File: src/rtl/bus_proto_pkg.sv
// Shared definitions for the inter-FPGA parallel bus: FSM state codes,
// command-word field positions and the local request arbitration order.
package bus_proto_pkg;

  localparam int DATA_W   = 32;
  localparam int LEN_LSB  = 0;
  localparam int CHAN_BIT = 16;

  typedef logic [2:0] state_t;

  localparam state_t ST_IDLE  = 3'd0;
  localparam state_t ST_REQ   = 3'd1;
  localparam state_t ST_TURN  = 3'd2;
  localparam state_t ST_WDATA = 3'd3;
  localparam state_t ST_RDATA = 3'd4;
  localparam state_t ST_ABRT  = 3'd5;

  // dir_tx = 1: local has data, so the master will read from us
  typedef struct packed {
    logic valid;
    logic dir_tx;
    logic chan;
  } grant_t;

  function automatic grant_t arbitrate(input logic [1:0] tx_req,
                                       input logic [1:0] rx_req);
    grant_t g;
    g = '0;
    if (tx_req[0])      g = '{valid: 1'b1, dir_tx: 1'b1, chan: 1'b0};
    else if (tx_req[1]) g = '{valid: 1'b1, dir_tx: 1'b1, chan: 1'b1};
    else if (rx_req[0]) g = '{valid: 1'b1, dir_tx: 1'b0, chan: 1'b0};
    else if (rx_req[1]) g = '{valid: 1'b1, dir_tx: 1'b0, chan: 1'b1};
    return g;
  endfunction

endpackage

File: src/rtl/bus_slave_timeout.sv
// Stall counter: clears on demand, counts while enabled, and flags the
// cycle in which the count would reach LIMIT.
module bus_slave_timeout #(
  parameter int LIMIT = 1024
) (
  input  logic clk,
  input  logic rst,
  input  logic i_clr,
  input  logic i_inc,
  output logic o_expire
);

  localparam int W = $clog2(LIMIT + 1);
  localparam logic [W-1:0] LAST = W'(LIMIT - 1);

  logic [W-1:0] r_cnt;

  assign o_expire = i_inc && (r_cnt == LAST);

  always_ff @(posedge clk or posedge rst) begin
    if (rst)        r_cnt <= '0;
    else if (i_clr) r_cnt <= '0;
    else if (i_inc) r_cnt <= r_cnt + 1'b1;
  end

endmodule

File: src/rtl/bus_slave_ctrl.sv
// Slave-side protocol engine of the parallel bus: requests the master,
// checks its command word and moves words between AD and local streams.
module bus_slave_ctrl
  import bus_proto_pkg::*;
#(
  parameter int TIMEOUT_CYCLES = 1024,
  parameter int CNT_W          = 16
) (
  input  logic              clk_in,
  input  logic              rst,
  output logic              req_w_1,
  output logic              req_w_2,
  output logic              req_r_1,
  output logic              req_r_2,
  output logic              ack,
  output logic              s_rdy,
  output logic              abort,
  input  logic              stb,
  input  logic              we,
  input  logic              m_rdy,
  input  logic [DATA_W-1:0] adi,
  output logic [DATA_W-1:0] ado,
  output logic              ad_oe,
  input  logic [1:0]        rx_req,
  input  logic [1:0]        tx_req,
  output logic [DATA_W-1:0] rx_data,
  output logic              rx_valid,
  input  logic              rx_ready,
  input  logic [DATA_W-1:0] tx_data,
  input  logic              tx_valid,
  output logic              tx_ready,
  output logic              chan,
  output logic              busy,
  output logic              done,
  output logic              err
);

  state_t           r_state;
  state_t           w_nxt;
  logic             r_dir_tx;
  logic             r_chan;
  logic [CNT_W-1:0] r_wcnt;
  logic [3:0]       r_req;
  logic             r_ack;
  logic             r_done;
  logic             r_abort;
  logic             r_err;

  grant_t           w_grant;
  logic [CNT_W-1:0] w_len;
  logic             w_cmd_ok;
  logic             w_xfer;
  logic             w_last;
  logic             w_local_abort;
  logic             w_expire;
  logic             w_stall_clr;
  logic             w_stall_inc;
  logic             w_ack_now;
  logic             w_done_now;
  logic             w_dir_nxt;
  logic             w_chan_nxt;
  logic [3:0]       w_req_nxt;

  assign w_grant  = arbitrate(tx_req, rx_req);
  assign w_len    = adi[LEN_LSB +: CNT_W];
  // The master's direction must be the mirror of ours: we=1 only when we receive
  assign w_cmd_ok = (adi[CHAN_BIT] == r_chan) && (we == !r_dir_tx);

  assign w_xfer = ((r_state == ST_WDATA) && m_rdy && rx_ready) ||
                  ((r_state == ST_RDATA) && m_rdy && tx_valid);
  assign w_last        = w_xfer && (r_wcnt == CNT_W'(1));
  assign w_local_abort = tx_req[r_chan] & rx_req[r_chan];

  always_comb begin
    w_nxt      = r_state;
    w_ack_now  = 1'b0;
    w_done_now = 1'b0;
    case (r_state)
      ST_IDLE: begin
        if (w_grant.valid) w_nxt = ST_REQ;
      end
      ST_REQ: begin
        if (stb) begin
          if (w_cmd_ok) begin
            w_ack_now = 1'b1;
            if (w_len == '0) begin
              w_nxt      = ST_IDLE;
              w_done_now = 1'b1;
            end else if (we) begin
              w_nxt = ST_WDATA;
            end else begin
              w_nxt = ST_TURN;
            end
          end else begin
            w_nxt = ST_ABRT;
          end
        end else if (w_local_abort || w_expire) begin
          w_nxt = ST_ABRT;
        end
      end
      ST_TURN: begin
        w_nxt = w_local_abort ? ST_ABRT : ST_RDATA;
      end
      ST_WDATA, ST_RDATA: begin
        // A completing last word wins over any simultaneous abort cause
        if (w_last) begin
          w_nxt      = ST_IDLE;
          w_done_now = 1'b1;
        end else if (w_local_abort || w_expire) begin
          w_nxt = ST_ABRT;
        end
      end
      ST_ABRT: w_nxt = ST_IDLE;
      default: w_nxt = ST_IDLE;
    endcase
  end

  assign w_stall_clr = (w_nxt != r_state) || w_xfer;
  assign w_stall_inc = ((r_state == ST_REQ) || (r_state == ST_WDATA) ||
                        (r_state == ST_RDATA)) && !w_xfer;

  bus_slave_timeout #(
    .LIMIT (TIMEOUT_CYCLES)
  ) u_timeout (
    .clk      (clk_in),
    .rst      (rst),
    .i_clr    (w_stall_clr),
    .i_inc    (w_stall_inc),
    .o_expire (w_expire)
  );

  assign w_dir_nxt  = (r_state == ST_IDLE) ? w_grant.dir_tx : r_dir_tx;
  assign w_chan_nxt = (r_state == ST_IDLE) ? w_grant.chan   : r_chan;

  // r_req bit order: {req_r_2, req_r_1, req_w_2, req_w_1}
  always_comb begin
    w_req_nxt = '0;
    if (w_nxt == ST_REQ) w_req_nxt[{w_dir_nxt, w_chan_nxt}] = 1'b1;
  end

  always_ff @(posedge clk_in or posedge rst) begin
    if (rst) begin
      r_state  <= ST_IDLE;
      r_dir_tx <= 1'b0;
      r_chan   <= 1'b0;
      r_wcnt   <= '0;
      r_req    <= '0;
      r_ack    <= 1'b0;
      r_done   <= 1'b0;
      r_abort  <= 1'b0;
      r_err    <= 1'b0;
    end else begin
      r_state  <= w_nxt;
      r_dir_tx <= w_dir_nxt;
      r_chan   <= w_chan_nxt;
      r_req    <= w_req_nxt;
      r_ack    <= w_ack_now;
      r_done   <= w_done_now;
      r_abort  <= (w_nxt == ST_ABRT);
      r_err    <= (w_nxt == ST_ABRT);
      if (w_ack_now)   r_wcnt <= w_len;
      else if (w_xfer) r_wcnt <= r_wcnt - 1'b1;
    end
  end

  assign req_w_1 = r_req[0];
  assign req_w_2 = r_req[1];
  assign req_r_1 = r_req[2];
  assign req_r_2 = r_req[3];
  assign ack     = r_ack;
  assign done    = r_done;
  assign abort   = r_abort;
  assign err     = r_err;
  assign chan    = r_chan;
  assign busy    = (r_state != ST_IDLE);

  // Bus-facing strobes follow the state register so async reset releases AD at once
  assign ad_oe    = (r_state == ST_RDATA);
  assign ado      = (r_state == ST_RDATA) ? tx_data : '0;
  assign tx_ready = (r_state == ST_RDATA) && m_rdy;
  assign rx_data  = (r_state == ST_WDATA) ? adi : '0;
  assign rx_valid = (r_state == ST_WDATA) && m_rdy && rx_ready;
  assign s_rdy    = ((r_state == ST_WDATA) && rx_ready) ||
                    ((r_state == ST_RDATA) && tx_valid);

endmodule

File: config.mk
export PLATFORM = asap7
export DESIGN_NAME = bus_slave_ctrl
export DESIGN_NICKNAME = d
export VERILOG_FILES = /design/src/rtl/bus_proto_pkg.sv /design/src/rtl/bus_slave_timeout.sv /design/src/rtl/bus_slave_ctrl.sv
export SDC_FILE = /design/constraint.sdc
export NUM_CORES = 1
export LEC_CHECK = 0
export ABC_AREA = 1
export BUFFER_PORTS_ARGS = -buffer_cell BUFx2_ASAP7_75t_R
export CORE_UTILIZATION = 51
export CORNER = BC
export CTS_BUF_LIST = BUFx2_ASAP7_75t_R
export DETAILED_ROUTE_END_ITERATION = 10
export PLACE_DENSITY = 0.86
export SYNTH_ARGS = -nofsm -noshare
export SYNTH_HDL_FRONTEND = slang
export SYNTH_SLANG_ARGS = --single-unit
File: constraint.sdc
# times in ps, capacitances in fF
create_clock -name clk_in -period 320 [get_ports clk_in]
set_clock_uncertainty 10 [all_clocks]
set_input_delay 32 -clock clk_in [delete_from_list [all_inputs] [get_ports clk_in]]
set_output_delay 32 -clock clk_in [all_outputs]
set_load 1 [all_outputs]
==> results_dict.tcl, run 1 <==
set metrics [dict create \
    synth-seq-area-share_pct 31.3 \
    critPathMaxFanout 18 \
    ir_drop_uv 6180 \
    syn_to_final_growth_pct 32.5 \
    ant_nets 0 \
    start_kind "register" \
    setup_viol 0 \
    final_common_cell "BUFx2" \
    cts_tree "built" \
    cp-end-kind "register" \
    drv_slew 0 \
    outcome "finished clean" \
    n_fill_cell 482 \
    maxCapViolCount 0 \
    synth_area_leaders "DFFASRHQNx1 31%, AND2x2 14%, NOR2x1 6.5%" \
    clk_latency_ps 40 \
    grt_pass1_wl_um 1750 \
    yosys.area.top_type_share_pct 31.3 \
    fin_area_um2 62.7 \
    hold_viol_final 0 \
    grt_max_degree 40 \
    p_per_area_nw_per_um2 20300 \
    die_h_um 11.6 \
    ys_types 35 \
    clkTransAtPathRegs_ps 28 \
    place.gp.congestion 0.541 \
    grt_pass1_vias 3736 \
    drt-wirelength-per-cell_um 1.71 \
    grt_util_all_layers_pct 9.83 \
    worstPathArrival_ps 303 \
    portBuffers 152 \
    synthFlopType "DFFASRHQNx1" \
    finalSetupTns_ps 0 \
    die_w_um 11.6 \
    syn_avg_cell_area_um2 0.130 \
    std_cell_rows 35 \
    hpwlAfterDp_um 924 \
    fin_cells 633 \
    final_util_pct 69.4 \
    root_buffer "BUFx2" \
    finalNetCount 637 \
    ios 153 \
    clock-sinks 39 \
    final_cell_mix "164 x BUFx2, 75 x AND2x2, 50 x INVx1" \
    pre_cts_ws_ps 39.5 \
    core-area_um2 90.3 \
    finalWirelength_um 1090 \
    placed_cell_area_um2 61.6 \
    ys_ff_latch 39 \
    ys_async_sr_fraction_pct 100 \
    first_pass_iters 4 \
    drt_iter0_markers 92 \
    slew_headroom_pct 70.3 \
    worst_slack_ps 33.8 \
    num_antenna_cells 0 \
    grt_overflow 0 \
    via_per_inst 6.12 \
    dieArea_um2 135 \
    num_vias 3877 \
    whs_ps 2.66 \
    wl_m3_um 490 \
    drive_above_1_share_pct 51.9 \
    fmax_mhz 3490 \
    htree_num_levels 2 \
    wl_m4_um 152 \
    tightest_slew_ps 95.2 \
    crit_required_ps 337 \
    power_mw 1.27 \
    yosys.area.top_type "DFFASRHQNx1" \
    drc_errors 0 \
    start_util_pct 52.4 \
    period_share_pct 89.5 \
    critPathKind "reg -> reg" \
    p_leak_nw 34.2 \
    m2Wirelength_um 392 \
    yosys_warnings 1 \
    cts_made_buffers 5 \
    synth_area_um2 47.3 \
    rsz0062_at_grt "false" \
    period_needed_ps 286 \
    cts_buffer_depth 2 \
    dp_cells 618 \
    netlist_instances 364 \
    hp-class "in -> async" \
]
-- power breakdown --
| part | total, mW | internal, mW | switching, mW |
|---|---|---|---|
| clock | 0.0924 | 0.0265 | 0.0659 |
| combinational | 0.881 | 0.368 | 0.514 |
| sequential | 0.300 | 0.227 | 0.0732 |
-- area by class of cell --
class | count | area, µm² | share of cell area [%]
flip-flops and latches | 39 | 14.8 | 23.6
inverters | 51 | 2.27 | 3.63
well taps | 70 | 2.04 | 3.26
tie cells | 39 | 1.71 | 2.72
repair buffers | 167 | 12.4 | 19.8
clock buffers | 5 | 0.365 | 0.582
multi-input cells | 259 | 28.9 | 46.1
clock inverters | 3 | 0.233 | 0.372
-- sequential cells by signal, indices dropped and copies added, names as in the netlist --
name and flops:
r_dir_tx 1, err 1, done 1, r_state 3, r_wcnt 16, r_req 4, ack 1, chan 1
u_timeout.r_cnt 11
-- synthesized netlist by cell type, drive strengths merged, types with 2 or more instances --
| master | n |
|---|---|
| XNOR2 | 4 |
| AND2 | 75 |
| NAND2 | 26 |
| OR2 | 4 |
| BUF | 14 |
| DFFASRHQN | 39 |
| NOR3 | 13 |
| OR4 | 2 |
| AOI21 | 9 |
| OR3 | 2 |
| NAND3 | 6 |
| OA21 | 2 |
| NOR2 | 37 |
| AND5 | 3 |
| XOR2 | 15 |
| AO221 | 9 |
| AO21 | 14 |
| AOI211 | 2 |
| AND3 | 12 |
| AO32 | 4 |
| OAI21 | 16 |
| INV | 51 |
-- worst max-delay path, cell delays in order, from the launching register on --
cell and delay [ps]:
DFFASRHQNx1 63, INVx4 15, NAND2x2 12, NOR2x2 12
NAND2x2 10, AOI21x1 17, BUFx3 28, NOR2x1 31
INVx1 32, OA21x2 22, OAI21x1 9, OAI21x1 6
-- kinds of logic after synthesis --
family,share of synthesized area (%)
other,0.0925
buffers and inverters,7.61
AND/OR/NAND/NOR,40.3
AO/OA/AOI/OAI,14.2
XOR/XNOR,6.47
flip-flops,31.3
-- routing by layer --
layer / share of wire, % / up-vias / GRT usage (%)
M7: 0 / - / 0
M6: 0 / 0 / 0
M5: 4.5 / 0 / 2.97
M4: 14 / 57 / 3.46
M3: 45 / 309 / 18.9
M2: 36 / 2000 / 23.0
M1: - / 1511 / -
-- worst paths after layout --
kind,from,slack (ps),end,cells past startpoint
min in group clk_in,adi[9],6,r_wcnt[9]$_DFFE_PP0P_,3
max in group asynchronous,rst,271,r_wcnt[11]$_DFFE_PP0P_,3
setup reg to reg,r_state[0]$_DFF_PP0_,34,r_wcnt[14]$_DFFE_PP0P_,11
hold reg to reg,r_wcnt[14]$_DFFE_PP0P_,37,r_wcnt[14]$_DFFE_PP0P_,1
hold / removal,rst,3,u_timeout.r_cnt[1]$_DFFE_PP0P_,3
setup / recovery,r_state[0]$_DFF_PP0_,34,r_wcnt[14]$_DFFE_PP0P_,11
-- what timing repair did --
item | in CTS | in global routing
hold buffers | 7 | 0
setup buffers | 0 | 0
resized for setup | 0 | 0
hold endpoints to repair | 7 | 0
Note: power is estimated with default switching activity, not from simulation.
==> run 2, diff against run 1 <==
--- a/config.mk
+++ b/config.mk
@@ -11,6 +11,7 @@
 export CORNER = BC
 export CTS_BUF_LIST = BUFx2_ASAP7_75t_R
 export DETAILED_ROUTE_END_ITERATION = 10
+export GPL_TIMING_DRIVEN = 1
 export PLACE_DENSITY = 0.86
 export SYNTH_ARGS = -nofsm -noshare
 export SYNTH_HDL_FRONTEND = slang
==> constraint.sdc (replaced) <==
# times in ps, capacitances in fF
create_clock -name clk_in -period 320 [get_ports clk_in]
set_clock_uncertainty 10 [all_clocks]
set_input_delay 64 -clock clk_in [delete_from_list [all_inputs] [get_ports clk_in]]
set_output_delay 64 -clock clk_in [all_outputs]
set_load 1 [all_outputs]
==> results_dict.tcl, run 2 (synthesized netlist as in run 1, its figures left out) <==
set metrics [dict create \
    fin_cells 627 \
    die_w_um 11.6 \
    clkTransAtPathRegs_ps 27 \
    worstPathArrival_ps 222 \
    htree_num_levels 2 \
    grt_pass1_vias 3761 \
    drive_above_1_share_pct 51.3 \
    r2r_setup_slack_ps 32 \
    crit_required_ps 246 \
    num_antenna_cells 0 \
    start_kind "register" \
    crit_slowest_cell "DFFASRHQNx1" \
    core-area_um2 90.3 \
    crit_buf_inv 3 \
    grt_util_all_layers_pct 10.0 \
    clock-sinks 39 \
    drv_slew 0 \
    syn_to_final_growth_pct 31.6 \
    ir_drop_uv 6970 \
    cp-end-kind "output port" \
    drt_iter0_markers 81 \
    hpwlAfterDp_um 943 \
    post-cts-setup-buffers 0 \
    tightest_slew_ps 100 \
    setup_viol 0 \
    grt_max_degree 40 \
    std_cell_rows 35 \
    finalWirelength_um 1110 \
    final_cell_mix "158 x BUFx2, 75 x AND2x2, 50 x INVx1" \
    final_util_pct 68.9 \
    first_pass_iters 4 \
    largest_register_ffs 16 \
    hp-class "in -> reg" \
    cts_buffer_depth 2 \
    ctsResizeCount 0 \
    root_buffer "BUFx2" \
    hold_viol_final 0 \
    regMostFlops "r_wcnt" \
    critPathKind "reg -> out" \
    power_mw 1.28 \
    start_util_pct 52.4 \
    p_per_area_nw_per_um2 20500 \
    final_common_cell "BUFx2" \
    period_needed_ps 296 \
    clk_latency_ps 39 \
    placed_cell_area_um2 61.7 \
    fin_area_um2 62.2 \
    cts_made_buffers 5 \
    top_regs "r_wcnt: 16 flops, u_timeout.r_cnt: 11 flops, r_req: 4 flops" \
    place.gp.congestion 0.553 \
    period_share_pct 92.5 \
    dieArea_um2 135 \
    fmax_mhz 3380 \
    ctsHoldBuffers 0 \
    crit_family "flip-flops" \
    ant_nets 0 \
    via_per_inst 6.07 \
    ios 153 \
    drt-wirelength-per-cell_um 1.77 \
    cp_slowest_stage_delay_ps 62 \
    grt_overflow 0 \
    cts_tree "built" \
    portBuffers 152 \
    finalSetupTns_ps 0 \
    die_h_um 11.6 \
    outcome "finished clean" \
    worstPathCellList "INVx4 -> NAND2x2 -> NOR2x2 -> BUFx3 -> AND2x2 -> BUFx2" \
    grt_pass1_wl_um 1780 \
    critPathMaxFanout 34 \
    p_leak_nw 34.0 \
    dp_cells 619 \
    slew_headroom_pct 68.7 \
    rsz0062_at_grt "false" \
    num_vias 3808 \
    finalNetCount 631 \
    maxCapViolCount 0 \
    drc_errors 0 \
]
run 2: cell count changes in the layout (fill, tap and decap cells not counted), sizes merged:
cell,change
INV,-1
BUF,-5
run 2: per-layer routing:
metal	track usage, %	routed length, µm	part of all wire [%]
M6	0	0	0
M2	21.6	388	35
M5	2.60	40	3.6
M3	21.1	529	48
M4	3.67	149	13
M7	0	0	0
run 2: final cells by class:
type,count,area (µm²)
multi-input cells,259,28.9
fillers,483,28.1
flip-flops and latches,39,14.8
repair buffers,161,12.0
inverters,51,2.27
well taps,70,2.04
tie cells,39,1.71
clock buffers,6,0.437
clock inverters,2,0.146
run 2: per-stage QoR:
step                      setup WS [ps]  hold WS (ps)
after floorplan                    44.6          34.0
after CTS                          24.4          27.2
final                              24.0          27.6
after global routing               13.9          26.1
after detailed placement           37.9          36.8
after global placement             44.7          35.8
run 2: worst paths after layout:
check                                       start                        endpoint  cells after the start
setup / recovery             r_state[0]$_DFF_PP0_                     rx_data[13]                      6
hold / removal                             adi[0]           r_wcnt[0]$_DFFE_PP0P_                      2
setup reg to reg             r_state[0]$_DFF_PP0_  u_timeout.r_cnt[9]$_DFFE_PP0P_                     11
hold reg to reg            r_wcnt[14]$_DFFE_PP0P_          r_wcnt[14]$_DFFE_PP0P_                      1
max in group asynchronous                     rst              r_req[2]$_DFF_PP0_                      3
min in group asynchronous                     rst  u_timeout.r_cnt[2]$_DFFE_PP0P_                      3
run 2: power by group:
group / total [mW] / switching [mW] / internal [mW] / leakage, nW
Clock: 0.0905 / 0.0619 / 0.0286 / 0.359
Sequential: 0.299 / 0.0726 / 0.227 / 4.19
Combinational: 0.887 / 0.519 / 0.368 / 29.4
==> run 3, diff against run 2 <==
--- a/config.mk
+++ b/config.mk
@@ -12,7 +12,7 @@
 export CTS_BUF_LIST = BUFx2_ASAP7_75t_R
 export DETAILED_ROUTE_END_ITERATION = 10
 export GPL_TIMING_DRIVEN = 1
-export PLACE_DENSITY = 0.86
+export PLACE_DENSITY = 0.84
 export SYNTH_ARGS = -nofsm -noshare
 export SYNTH_HDL_FRONTEND = slang
 export SYNTH_SLANG_ARGS = --single-unit
==> results_dict.tcl, run 3 (synthesized netlist as in run 1, its figures left out) <==
set metrics [dict create \
    outcome "finished clean" \
    drt_iter0_markers 47 \
    p_per_area_nw_per_um2 20400 \
    cp_slowest_stage_delay_ps 62 \
    finalWirelength_um 1080 \
    clk_latency_ps 40 \
    p_sw_uw 649 \
    power_frac_seq_pct 23.6 \
    largest_register_ffs 16 \
    critPathMaxFanout 34 \
    hp-class "in -> reg" \
    cp-end-kind "output port" \
    std_cell_rows 35 \
    finalSetupTns_ps 0 \
    num_vias 3877 \
    core-area_um2 90.3 \
    tightest_slew_ps 124 \
    period_needed_ps 299 \
    fin_cells 628 \
    drv_slew 0 \
    clkTransAtPathRegs_ps 24 \
    hold_viol_final 0 \
    clock-sinks 39 \
    drive_above_1_share_pct 51.4 \
    post-cts-setup-buffers 0 \
    whs_ps 28.9 \
    regMostFlops "r_wcnt" \
    dieArea_um2 135 \
    top_regs "r_wcnt: 16 flops, u_timeout.r_cnt: 11 flops, r_req: 4 flops" \
    final_cell_mix "157 x BUFx2, 75 x AND2x2, 50 x INVx1" \
    sw_frac_of_total_pct 51.1 \
    grt_overflow 0 \
    grt_pass1_wl_um 1760 \
    htree_num_levels 2 \
    setup_viol 0 \
    first_pass_iters 3 \
    power_frac_clock_pct 6.9 \
    syn_to_final_growth_pct 31.7 \
    ios 153 \
    via_per_inst 6.17 \
    fmax_mhz 3340 \
    finalNetCount 632 \
    portBuffers 152 \
    root_buffer "BUFx2" \
    dp_cells 620 \
    grt_util_all_layers_pct 9.93 \
    slew_headroom_pct 61.3 \
    start_util_pct 52.4 \
    worstPathArrival_ps 225 \
    ir_drop_uv 6750 \
    grt_pass1_vias 3804 \
    cts_made_buffers 5 \
    p_leak_nw 34.0 \
    worstPathCellList "INVx4 -> NAND2x2 -> NOR2x2 -> BUFx3 -> AND2x2 -> BUFx2" \
    ctsResizeCount 0 \
    place.gp.congestion 0.621 \
    rsz0062_at_grt "false" \
    crit_required_ps 246 \
    die_w_um 11.6 \
    cts_tree "built" \
    period_share_pct 93.5 \
    ctsHoldBuffers 0 \
    p_int_uw 621 \
    power_mw 1.27 \
    ant_nets 0 \
    crit_buf_inv 3 \
    cts_buffer_depth 2 \
    critPathKind "reg -> out" \
    start_kind "register" \
    grt_max_degree 36 \
    power_frac_comb_pct 69.5 \
    final_common_cell "BUFx2" \
    hpwlAfterDp_um 929 \
    crit_family "flip-flops" \
    drt-wirelength-per-cell_um 1.72 \
    num_antenna_cells 0 \
    die_h_um 11.6 \
    drc_errors 0 \
    maxCapViolCount 0 \
    crit_slowest_cell "DFFASRHQNx1" \
]
==> run 3: cell type report <==
class | instances | area [µm²]
clock buffer | 5 | 0.365
clock inverter | 3 | 0.190
timing repair buffer | 162 | 12.1
tie | 39 | 1.71
fill | 483 | 28.0
inverter | 51 | 2.27
sequential | 39 | 14.8
tap | 70 | 2.04
multi-input combinational | 259 | 28.9
==> run 3: worst reg2reg max path, stage delays in order, from the launching register on <==
cell and delay, ps:
DFFASRHQNx1 62, INVx4 13, NAND2x2 15, NOR2x2 13
BUFx3 31, NOR2x1 16, AOI21x1 15, NOR2x1 12
OAI21x1 15, XOR2x1 22, BUFx6f 24, NOR3x2 19
==> run 3: worst paths after layout <==
kind / slack, ps / startpoint / depth (start not counted) / end
max in group asynchronous: 191 / rst / 3 / r_req[3]$_DFF_PP0_
setup / recovery: 21 / r_state[0]$_DFF_PP0_ / 6 / rx_data[18]
min in group asynchronous: 36 / rst / 2 / r_wcnt[13]$_DFFE_PP0P_
setup reg to reg: 40 / r_state[0]$_DFF_PP0_ / 11 / u_timeout.r_cnt[1]$_DFFE_PP0P_
hold reg to reg: 39 / r_wcnt[14]$_DFFE_PP0P_ / 1 / r_wcnt[14]$_DFFE_PP0P_
hold / removal: 29 / adi[0] / 2 / r_wcnt[0]$_DFFE_PP0P_
==> run 3: per-stage QoR <==
step / instance area, µm² / setup slack [ps] / utilization [%]
floorplan: 49.0 / 44.6 / -
global placement: 61.7 / 45.9 / 68.4
detailed placement: 61.7 / 42.1 / 68.4
CTS: 62.3 / 25.2 / 69.0
global route: 62.3 / 13.2 / 69.0
finish: 62.3 / 20.8 / 69.0
==> run 3: power by group through the flow <==
| stage | sequential [mW] | clock [mW] | combinational [mW] |
|---|---|---|---|
| after floorplan | 0.295 | 0 | 0.762 |
| after global placement | 0.303 | 0 | 0.874 |
| after detailed placement | 0.304 | 0 | 0.883 |
| after CTS | 0.299 | 0.0883 | 0.886 |
| after global routing | 0.304 | 0.0937 | 0.921 |
| final | 0.300 | 0.0872 | 0.883 |
==> run 3: metal layers <==
layer | GRT usage [%] | wire, µm | vias to the layer above | part of all wire, %
M7 | 0 | 0 | - | 0
M2 | 20.5 | 358 | 1979 | 33
M5 | 3.92 | 67 | 0 | 6.2
M3 | 20.7 | 517 | 308 | 48
M6 | 0 | 0 | 0 | 0
M4 | 3.37 | 137 | 89 | 13
M1 | - | - | 1501 | -
